File: config.mk
export PLATFORM = asap7
export DESIGN_NAME = gray_to_binary_tracker
export DESIGN_NICKNAME = d
export VERILOG_FILES = /design/src/rtl/gray_to_binary_tracker_pkg.sv /design/src/rtl/gray2binary.sv /design/src/rtl/gray_to_binary_tracker.sv
export SDC_FILE = /design/constraint.sdc
export NUM_CORES = 1
export LEC_CHECK = 0
export BUFFER_PORTS_ARGS = -buffer_cell BUFx3_ASAP7_75t_R
export CAP_MARGIN = 20
export CORE_MARGIN = 1
export CORE_UTILIZATION = 45
export CORNER = BC
export CTS_BUF_LIST = BUFx2_ASAP7_75t_R BUFx4_ASAP7_75t_R BUFx8_ASAP7_75t_R
export DETAILED_ROUTE_END_ITERATION = 12
export PLACE_DENSITY = 0.63
export SYNTH_ARGS = -nofsm -noshare
export SYNTH_HDL_FRONTEND = slang
export SYNTH_SLANG_ARGS = --single-unit
export TNS_END_PERCENT = 5
File: constraint.sdc
# times in ps, capacitances in fF
create_clock -name clk -period 290 [get_ports clk]
set_input_delay 29 -clock clk [delete_from_list [all_inputs] [get_ports clk]]
set_output_delay 29 -clock clk [all_outputs]
set_load 2 [all_outputs]
File: src/rtl/gray_to_binary_tracker_pkg.sv
// Shared widths and tracker state encoding for the Gray-to-binary tracker.
package gray_to_binary_tracker_pkg;

  localparam int unsigned TRK_WIDTH = 12;
  localparam int unsigned TRK_ERR_W = 8;

  typedef enum logic {
    IDLE  = 1'b0,
    TRACK = 1'b1
  } state_t;

endpackage

File: src/rtl/gray2binary.sv
// Combinational Gray-to-binary decode, the inverse of Binary2Gray.
module gray2binary #(
  parameter int unsigned WIDTH = 12
) (
  input  logic [WIDTH-1:0] gray,
  output logic [WIDTH-1:0] bin
);

  // bin[i] = XOR of gray[WIDTH-1:i], the unrolled form of the MSB-down chain
  always_comb begin
    bin = '0;
    for (int unsigned i = 0; i < WIDTH; i++) begin
      bin[i] = ^(gray >> i);
    end
  end

endmodule

File: src/rtl/gray_to_binary_tracker.sv
// Two-stage Gray decoder that tracks direction and counts illegal multi-bit steps.
module gray_to_binary_tracker
  import gray_to_binary_tracker_pkg::*;
#(
  parameter int unsigned WIDTH = TRK_WIDTH,
  parameter int unsigned ERR_W = TRK_ERR_W
) (
  input  logic             clk,
  input  logic             rst_n,
  input  logic             in_vld,
  input  logic [WIDTH-1:0] gray_in,
  input  logic             clr_err,
  output logic             out_vld,
  output logic [WIDTH-1:0] bin_out,
  output logic             dir,
  output logic             step_err,
  output logic [ERR_W-1:0] err_cnt
);

  state_t           state, state_nx;
  logic             s1_vld;
  logic [WIDTH-1:0] s1_gray;
  logic [WIDTH-1:0] ref_gray;
  logic [WIDTH-1:0] dec_bin;
  logic [WIDTH-1:0] diff;
  logic             one_bit;
  logic             dir_nx;
  logic             step_err_nx;
  logic             err_inc;
  logic [ERR_W-1:0] err_nx;

  gray2binary #(.WIDTH(WIDTH)) u_dec (
    .gray (s1_gray),
    .bin  (dec_bin)
  );

  always_ff @(posedge clk) begin
    if (!rst_n) begin
      s1_vld  <= 1'b0;
      s1_gray <= '0;
    end else begin
      s1_vld  <= in_vld;
      s1_gray <= gray_in;
    end
  end

  assign diff    = s1_gray ^ ref_gray;
  assign one_bit = (diff != '0) && ((diff & (diff - WIDTH'(1))) == '0);

  // bin_out always equals the binary reference, so it doubles as ref_bin
  always_comb begin
    state_nx    = state;
    dir_nx      = dir;
    step_err_nx = 1'b0;
    err_inc     = 1'b0;
    if (s1_vld) begin
      state_nx = TRACK;
      case (state)
        IDLE: ;
        TRACK: begin
          if (one_bit) begin
            dir_nx = (dec_bin == bin_out + WIDTH'(1));
          end else if (diff != '0) begin
            step_err_nx = 1'b1;
            err_inc     = 1'b1;
          end
        end
        default: state_nx = IDLE;
      endcase
    end
  end

  always_comb begin
    err_nx = err_cnt;
    if (clr_err) begin
      err_nx = '0;
    end else if (err_inc && (err_cnt != '1)) begin
      err_nx = err_cnt + ERR_W'(1);
    end
  end

  always_ff @(posedge clk) begin
    if (!rst_n) begin
      state    <= IDLE;
      out_vld  <= 1'b0;
      bin_out  <= '0;
      ref_gray <= '0;
      dir      <= 1'b1;
      step_err <= 1'b0;
      err_cnt  <= '0;
    end else begin
      state    <= state_nx;
      out_vld  <= s1_vld;
      step_err <= step_err_nx;
      dir      <= dir_nx;
      err_cnt  <= err_nx;
      if (s1_vld) begin
        bin_out  <= dec_bin;
        ref_gray <= s1_gray;
      end
    end
  end

endmodule

==> flow_summary.json, run 1 <==
{
  "cts-root-buf": "BUFx2",
  "avgViaCountPerCell": 6.06,
  "grt_usage": 0.0623,
  "drt-m2-wl_um": 247,
  "coreArea_um2": 84.8,
  "synth.most_common_cell": "DFFHQNx1",
  "synth_ff_type": "DFFHQNx1",
  "synth_top_area_share": 0.360,
  "cp_max_fo": 6,
  "finalHoldViolations": 0,
  "clock_latency_ps": 42,
  "nNetsFinal": 357,
  "worstSetupPathType": "reg -> reg",
  "setup-violations-final": 0,
  "synth_area_leaders": "DFFHQNx1, XNOR2x2, OA211x2, NAND2x1, AND2x2",
  "synth_seq_area_share": 0.360,
  "tightest_slew_ps": 89.4,
  "critPathLaunchType": "flip-flop",
  "period_share": 0.913,
  "synth_top_area_cell": "DFFHQNx1",
  "max_slew_margin": 0.721,
  "fin_util": 0.534,
  "wl_m4_um": 37,
  "fillCellCount": 471,
  "cts_tree": "built",
  "netlist_area_um2": 38.9,
  "cts_buffer_depth": 2,
  "timing.fmax_mhz": 3770,
  "async_flop_share": 0,
  "fp.dieW_um": 11.3,
  "ir_drop_v": 0.00308,
  "synth_cells": 291,
  "layout-drive-gt1-share": 0.477,
  "fp-row-count": 34,
  "total_power_mw": 0.642,
  "clock-sinks": 48,
  "post-route-min-period_ps": 265,
  "drv_cap": 0,
  "first_pass_iters": 3,
  "fp.dieH_um": 11.3,
  "drc": 0,
  "cts_buffers": 5,
  "netlist_top_cells_count": "DFFHQNx1, INVx1, XNOR2x2, OA211x2, NAND2x1",
  "drt_first_iter_violations": 43,
  "status": "complete, no violations",
  "min_path_type": "in -> reg",
  "synthToLayoutAreaGrowth_pct": 16.4,
  "wl_um": 613,
  "dieArea_um2": 128,
  "synth-seq-cells": 48,
  "num_vias": 2485,
  "p_leak_nw": 30.3,
  "tns_ps": 0,
  "finClkSkew_ps": 4.08,
  "hpwlAfterDp_um": 460,
  "start_util": 0.459,
  "syn_nets": 307,
  "routabilityCongestion": 0.525,
  "io_buffer_count": 38,
  "cts.clk_slew.worst_paths_ps": 33,
  "arrival_ps": 302,
  "final_max_slew_viol_count": 0,
  "grt_pass1_vias": 2430,
  "io_pins": 39,
  "cts_setup_buffers": 0,
  "grt_first_pass_wirelength_um": 1030,
  "grt_max_degree": 42,
  "hold_slack_ps": 5.89,
  "yosys_warnings": 1,
  "ant_nets": 0,
  "ys_types": 30,
  "p_per_area_mw_per_mm2": 14200,
  "h-tree-depth": 2,
  "rsz0062_at_grt": "no",
  "m3_length_um": 306,
  "end_kind": "flip-flop",
  "grt_overflow": 0,
  "wl_per_cell_um": 1.50,
  "syn_avg_cell_area_um2": 0.134,
  "diodes": 0,
  "crit_required_ps": 327
}
[sequential cells by signal (all words and copies together), names as in the netlist]
register and count:
bin_out 12, dir 1, state 1, s1_gray 12, err_cnt 8, s1_vld 1
ref_gray 11, out_vld 1, step_err 1
[routing by layer]
metal / track usage / share of wire / vias to the layer above
M1: - / - / 1048
M4: 0.0232 / 0.060 / 24
M5: 0.0178 / 0.033 / 0
M3: 0.130 / 0.50 / 80
M7: 0 / 0 / -
M6: 0 / 0 / 0
M2: 0.132 / 0.40 / 1333
[area by class of cell]
cell class	count	area (µm²)	share of cell area
Sequential cell	48	14.0	0.309
Clock buffer	6	0.539	0.0119
Multi-Input combinational cell	190	22.2	0.490
Tap cell	68	1.98	0.0438
Clock inverter	2	0.175	0.00387
Inverter	42	1.84	0.0406
Timing Repair Buffer	54	4.53	0.100
[critical path, cell delays in order (launching register included)]
cell and delay (ps):
DFFHQNx1 50, OR4x1 36, OR3x1 29, OR3x2 34, OR4x1 29, XNOR2x2 21, AND4x1 19, AND4x1 23
AO31x2 16
[placed cells by master, fill, tap and decap left out, types with 2 or more instances in the layout]
cell	n
OA21x2	5
BUFx3	41
AND4x1	11
NOR2x1	5
AND5x1	2
OA211x2	27
OR4x1	5
XOR2x2	2
AND3x1	4
INVx1	42
AO21x1	8
XOR2x1	2
OR2x2	3
OAI21x1	3
DFFHQNx1	48
AOI21x1	3
NAND2x1	25
INVx4	2
BUFx2	18
XNOR2x2	35
OR3x1	11
XNOR2x1	8
AND2x2	23
[final timing paths]
kind / from / to / slack, ps / cells after the start
setup reg to reg: bin_out[2]$_SDFFE_PN0P_ / dir$_SDFFE_PN1P_ / 25 / 8
hold / removal: gray_in[7] / s1_gray[7]$_SDFF_PN0_ / 6 / 3
hold reg to reg: err_cnt[7]$_SDFFE_PP0P_ / err_cnt[7]$_SDFFE_PP0P_ / 38 / 1
setup / recovery: bin_out[2]$_SDFFE_PN0P_ / dir$_SDFFE_PN1P_ / 25 / 8
[stage by stage]
stage          std cells  area [µm²]  setup slack [ps]
3_3_place_gp         389        43.6              27.3
6_report             410        45.3              25.1
2_1_floorplan        291        38.9              25.1
3_5_place_dp         389        43.6              24.8
5_1_grt              410        45.3              17.7
4_1_cts              410        45.3              24.9
[report_power, final]
part	internal, mW	switching (mW)	total (mW)
sequential	0.263	0.0153	0.278
combinational	0.136	0.0976	0.233
clock	0.0441	0.0859	0.130
total	0.443	0.199	0.642
[repair_timing]
item,in CTS,in global routing
setup endpoints to repair,0,0
resized for setup,0,0
hold buffers,13,0
hold endpoints to repair,13,0
[cells by family after synthesis]
group,share of synthesized area
XOR/XNOR,0.198
adder cells (fa/ha/maj),0.00338
AO/OA/AOI/OAI,0.148
flip-flops,0.360
AND/OR/NAND/NOR,0.222
buffers and inverters,0.0690
Note: power is estimated with default switching activity, not from simulation.
==> run 2: changes to the inputs <==
--- a/config.mk
+++ b/config.mk
@@ -12,7 +12,8 @@
 export CORNER = BC
 export CTS_BUF_LIST = BUFx2_ASAP7_75t_R BUFx4_ASAP7_75t_R BUFx8_ASAP7_75t_R
 export DETAILED_ROUTE_END_ITERATION = 12
-export PLACE_DENSITY = 0.63
+export HOLD_SLACK_MARGIN = 12.0
+export PLACE_DENSITY = 0.66
 export SYNTH_ARGS = -nofsm -noshare
 export SYNTH_HDL_FRONTEND = slang
 export SYNTH_SLANG_ARGS = --single-unit
==> constraint.sdc (replaced) <==
# times in ps, capacitances in fF
create_clock -name clk -period 220 [get_ports clk]
set_input_delay 22 -clock clk [delete_from_list [all_inputs] [get_ports clk]]
set_output_delay 22 -clock clk [all_outputs]
set_load 2 [all_outputs]
==> run 2 against run 1 <==
Compared with the run above: via count grew 15%; total power grew 44%; worst setup slack lost 51 ps; worst hold slack gained 7.1 ps; largest power group is now combinational cells; sequential share of layout area shrank 4.2 points; the flow now finishes with violations (negative setup slack); sequential power grew 29%; sequential cell count is the same; highest routed layer unchanged.
==> flow_summary.json, run 2 (synthesized netlist as in run 1, its figures left out) <==
{
  "setup_slack_ps": -25.5,
  "cts-root-buf": "BUFx2",
  "min_to": "dir$_SDFFE_PN1P_",
  "io_pins": 39,
  "arrival_ps": 279,
  "min_path_cells": 3,
  "wl_m4_um": 47,
  "end_kind": "flip-flop",
  "p_leak_nw": 37.7,
  "ant_nets": 0,
  "rsz0062_at_grt": "yes",
  "regToRegEndpoint": "dir$_SDFFE_PN1P_",
  "hold_slack_ps": 13.0,
  "io_buffer_count": 38,
  "drt_first_iter_violations": 76,
  "clock-sinks": 48,
  "grt_max_degree": 42,
  "violations": "negative setup slack",
  "m3_length_um": 352,
  "start_util": 0.459,
  "cts_buffer_depth": 2,
  "layout-drive-gt1-share": 0.583,
  "final_max_slew_viol_count": 0,
  "drv_cap": 0,
  "finalHoldViolations": 0,
  "final_cell_mix": "BUFx3, DFFHQNx1, BUFx2",
  "largestRegisters": "bin_out: 12 flops, s1_gray: 12 flops, ref_gray: 11 flops",
  "finClkSkew_ps": 4.68,
  "cts_buffers": 5,
  "crit_required_ps": 254,
  "coreArea_um2": 84.8,
  "rrSetupSlack_ps": -26,
  "max_slew_margin": 0.714,
  "h-tree-depth": 2,
  "critPathSlowestCell": "DFFHQNx2",
  "num_vias": 2868,
  "p_per_area_mw_per_mm2": 17600,
  "critPathLaunchType": "flip-flop",
  "diodes": 0,
  "routabilityCongestion": 0.542,
  "grt_pass1_vias": 2820,
  "max_stage_delay_ps": 49,
  "dieArea_um2": 128,
  "first_pass_iters": 4,
  "period_share": 1.12,
  "wl_um": 696,
  "post-route-min-period_ps": 246,
  "fillCellCount": 465,
  "timing.fmax_mhz": 4070,
  "grt_usage": 0.0718,
  "crit_top_cell": "XNOR2x2",
  "total_power_mw": 0.921,
  "drc": 0,
  "nNetsFinal": 439,
  "hpwlAfterDp_um": 507,
  "r2r_cells": 8,
  "setup-violations-final": 10,
  "timing.rr.start": "s1_gray[11]$_SDFF_PN0_",
  "clock_latency_ps": 41,
  "cts.clk_slew.worst_paths_ps": 32,
  "cp_max_fo": 6,
  "fp.dieH_um": 11.3,
  "layout_commonest_cell": "BUFx3",
  "crit_chain": "XOR2x1 > XNOR2x1 > XNOR2x2 > XNOR2x2 > XNOR2x2 > XNOR2x1 > AND4x1 > AO31x2",
  "routed.top_layer": "M5",
  "avgViaCountPerCell": 5.83,
  "grt_overflow": 0,
  "drt-m2-wl_um": 285,
  "fp-row-count": 34,
  "min_from": "rst_n",
  "cts_tree": "built",
  "min_path_type": "in -> reg",
  "grt_first_pass_wirelength_um": 1190,
  "tightest_slew_ps": 91.5,
  "wl_per_cell_um": 1.41,
  "ir_drop_v": 0.00448,
  "synthToLayoutAreaGrowth_pct": 34.8,
  "fp.dieW_um": 11.3,
  "status": "complete, but fails checks",
  "worstSetupPathType": "reg -> reg"
}
==> run 2: worst max-delay path, delay by kind of cell, from the launching register on <==
kind | cells | cell delay, ps
xor+xnor | 6 | 146
flops | 1 | 49
simple gates | 1 | 24
compound gates | 1 | 16
==> run 2: worst max path at each step <==
| stage | slack (ps) | endpoint | start | depth (start not counted) |
|---|---|---|---|---|
| finish | -26 | dir$_SDFFE_PN1P_ | s1_gray[11]$_SDFF_PN0_ | 8 |
| global route | -31 | dir$_SDFFE_PN1P_ | s1_gray[11]$_SDFF_PN0_ | 8 |
| CTS | -25 | dir$_SDFFE_PN1P_ | s1_gray[11]$_SDFF_PN0_ | 8 |
| detailed placement | -41 | dir$_SDFFE_PN1P_ | bin_out[0]$_SDFFE_PN0P_ | 8 |
| global placement | -39 | dir$_SDFFE_PN1P_ | bin_out[0]$_SDFFE_PN0P_ | 8 |
| floorplan | -41 | dir$_SDFFE_PN1P_ | s1_gray[11]$_SDFF_PN0_ | 8 |
==> run 2: metrics by stage <==
| stage | util | area, µm² | setup slack (ps) | setup TNS [ps] | std cells |
|---|---|---|---|---|---|
| 2_1_floorplan | - | 38.9 | -40.9 | -260 | 291 |
| 3_3_place_gp | 0.565 | 47.9 | -39.1 | -249 | 438 |
| 3_5_place_dp | 0.565 | 47.9 | -41.2 | -258 | 438 |
| 4_1_cts | 0.618 | 52.4 | -24.9 | -160 | 492 |
| 5_1_grt | 0.618 | 52.4 | -31.2 | -219 | 492 |
| 6_report | 0.618 | 52.4 | -25.5 | -163 | 492 |
==> run 2: repair_timing <==
item | in CTS | in global routing
cloned | 0 | 0
hold buffers | 40 | 0
setup buffers | 6 | 0
pin swaps | 22 | 5
setup endpoints to repair | 11 | 11
gates resized for setup | 4 | 0
endpoints found under the hold margin | 15 | 0
==> run 2: layout make-up <==
class                   instances  area, µm²  area share
inverters                      42       1.84      0.0350
well taps                      68       1.98      0.0378
multi-input cells             190       22.4       0.428
repair buffers                136       11.4       0.217
clock inverters                 1     0.0729     0.00139
clock buffers                   7      0.714      0.0136
flip-flops and latches         48       14.0       0.267
==> run 2: report_power, final <==
part | total (mW) | internal (mW) | leakage [nW] | switching, mW
registers | 0.359 | 0.347 | 7.77 | 0.0126
logic | 0.378 | 0.226 | 29.4 | 0.152
clock network | 0.184 | 0.0749 | 0.571 | 0.109
total | 0.921 | 0.648 | 37.7 | 0.273
==> run 2: layer usage <==
metal	vias up	global-route usage
M1	1213	-
M2	1541	0.158
M3	98	0.152
M4	16	0.0239
M5	0	0.0141
M6	0	0
M7	-	0
==> run 3: changes to the inputs <==
--- a/config.mk
+++ b/config.mk
@@ -7,7 +7,7 @@
 export LEC_CHECK = 0
 export BUFFER_PORTS_ARGS = -buffer_cell BUFx3_ASAP7_75t_R
 export CAP_MARGIN = 20
-export CORE_MARGIN = 1
+export CORE_MARGIN = 0.75
 export CORE_UTILIZATION = 45
 export CORNER = BC
 export CTS_BUF_LIST = BUFx2_ASAP7_75t_R BUFx4_ASAP7_75t_R BUFx8_ASAP7_75t_R
==> constraint.sdc (replaced) <==
# times in ps, capacitances in fF
create_clock -name clk -period 220 [get_ports clk]
set_input_delay 11 -clock clk [delete_from_list [all_inputs] [get_ports clk]]
set_output_delay 11 -clock clk [all_outputs]
set_load 2 [all_outputs]
==> run 3 against run 2 <==
Compared with the run above: the run still ends with negative setup slack unresolved; utilization increased by 1.0 points; critical endpoint is now err_cnt[5]$_SDFFE_PP0P_; worst hold slack improved by 0.91 ps; maximum frequency decreased by 0.22%; design area increased by 1.6%; highest routed layer unchanged; wire length increased by 2.2%; largest power group unchanged.
==> flow_summary.json, run 3 (synthesized netlist as in run 1, its figures left out) <==
{
  "status": "complete, but fails checks",
  "violations": "negative setup slack",
  "wl_um": 711,
  "design_area_um2": 53.3,
  "top_usage_layer": "M3",
  "io_buffer_count": 38,
  "final_cell_mix": "BUFx3, BUFx2, DFFHQNx1",
  "timing.fmax_mhz": 4060,
  "post-route-min-period_ps": 246,
  "finalHoldViolations": 0,
  "fillCellCount": 457,
  "arrival_ps": 282,
  "finClkSkew_ps": 3.86,
  "m3_length_um": 379,
  "start_util": 0.459,
  "fin_util": 0.628,
  "rsz0062_at_grt": "yes",
  "r2r_cells": 8,
  "setup-violations-final": 10,
  "cp_max_fo": 5,
  "cts_tree": "built",
  "worstSetupPathType": "reg -> reg",
  "grt_use_m3": 0.181,
  "drt_first_iter_violations": 46,
  "num_vias": 2868,
  "io_pins": 39,
  "ff_latch_area_um2": 14.0,
  "fp.dieH_um": 10.8,
  "drt-m2-wl_um": 276,
  "cts_buffers": 5,
  "p_per_area_mw_per_mm2": 17300,
  "diodes": 0,
  "cts-root-buf": "BUFx2",
  "m2_usage": 0.171,
  "wl_m4_um": 40,
  "coreArea_um2": 84.8,
  "max_slew_margin": 0.718,
  "postPlaceCellArea_um2": 48.1,
  "rrSetupSlack_ps": -26,
  "first_pass_iters": 3,
  "tightest_slew_ps": 90.3,
  "h-tree-depth": 2,
  "period_share": 1.12,
  "fp.dieW_um": 10.8,
  "wl_per_cell_um": 1.41,
  "synthToLayoutAreaGrowth_pct": 37.0,
  "grt_pass1_vias": 2852,
  "grt_max_degree": 42,
  "end_kind": "flip-flop",
  "hpwlAfterDp_um": 507,
  "layout-drive-gt1-share": 0.595,
  "grt_first_pass_wirelength_um": 1210,
  "layout_commonest_cell": "BUFx3",
  "critPathLaunchType": "flip-flop",
  "cts_buffer_depth": 2,
  "drv_cap": 0,
  "ant_nets": 0,
  "routabilityCongestion": 0.556,
  "drc": 0,
  "avgViaCountPerCell": 5.68,
  "dieArea_um2": 116,
  "final_max_slew_viol_count": 0,
  "p_leak_nw": 38.1,
  "multi_input_comb_area_um2": 22.4,
  "clock_latency_ps": 42,
  "grtUsagem4": 0.0189,
  "clock-sinks": 48,
  "largestRegisters": "bin_out: 12 flops, s1_gray: 12 flops, ref_gray: 11 flops",
  "fp-row-count": 34,
  "cts.clk_slew.worst_paths_ps": 32,
  "min_path_cells": 5,
  "min_path_type": "in -> reg",
  "crit_required_ps": 256,
  "grt_usage": 0.0807,
  "nNetsFinal": 452,
  "ir_drop_v": 0.00490,
  "grt_overflow": 0,
  "setup_slack_ps": -26.1
}
==> run 3: cell types whose count changed in the layout (fill, tap and decap cells not counted) <==
| cell | before | now |
|---|---|---|
| INVx4 | 0 | 1 |
| BUFx8 | 2 | 1 |
| BUFx2 | 45 | 60 |
| BUFx3 | 95 | 94 |
| INVx3 | 1 | 0 |
==> run 3: what timing repair did <==
item | in CTS | in global routing
hold endpoints to repair | 23 | 0
setup buffers | 2 | 1
pin swaps | 18 | 5
resized for setup | 4 | 0
hold buffers | 54 | 0
setup endpoints to repair | 10 | 10
==> run 3: area by class of cell <==
class                   instances  share of cell area
flip-flops and latches         48               0.263
clock buffers                   7              0.0115
multi-input cells             190               0.421
repair buffers                149               0.231
clock inverters                 1             0.00164
well taps                      68              0.0372
inverters                      42              0.0345
==> run 3: worst paths after layout <==
check | start | to
min reg2reg | err_cnt[7]$_SDFFE_PP0P_ | err_cnt[7]$_SDFFE_PP0P_
min | gray_in[9] | s1_gray[9]$_SDFF_PN0_
max reg2reg | s1_gray[4]$_SDFF_PN0_ | err_cnt[5]$_SDFFE_PP0P_
max | s1_gray[4]$_SDFF_PN0_ | err_cnt[5]$_SDFFE_PP0P_
==> run 3: critical path, cell delays in order, from the launching register on <==
cell	delay [ps]
DFFHQNx1	45
XNOR2x2	31
OA211x2	28
OR3x1	21
AND5x2	23
AO221x2	30
OR4x1	34
XNOR2x1	10
AND2x2	16
==> run 3: through the flow <==
stage	worst slack [ps]	total power, mW	TNS (ps)	cells	hold WS [ps]
6_report	-26.1	0.919	-165	505	13.9
3_5_place_dp	-34.2	0.727	-224	440	24.0
4_1_cts	-27.3	0.921	-174	504	12.3
2_1_floorplan	-40.9	0.642	-260	291	13.2
3_3_place_gp	-31.7	0.724	-212	440	23.9
5_1_grt	-31.8	0.946	-224	505	12.9
==> run 3: power breakdown <==
group / internal, mW / switching, mW
sequential: 0.347 / 0.0126
clock: 0.0606 / 0.111
combinational: 0.234 / 0.154
total: 0.641 / 0.278
==> run 3: metal layers <==
| metal | share of wire | vias up |
|---|---|---|
| M2 | 0.39 | 1501 |
| M5 | 0.021 | 0 |
| M6 | 0 | 0 |
| M4 | 0.056 | 26 |
| M7 | 0 | - |
| M1 | - | 1239 |
| M3 | 0.53 | 102 |
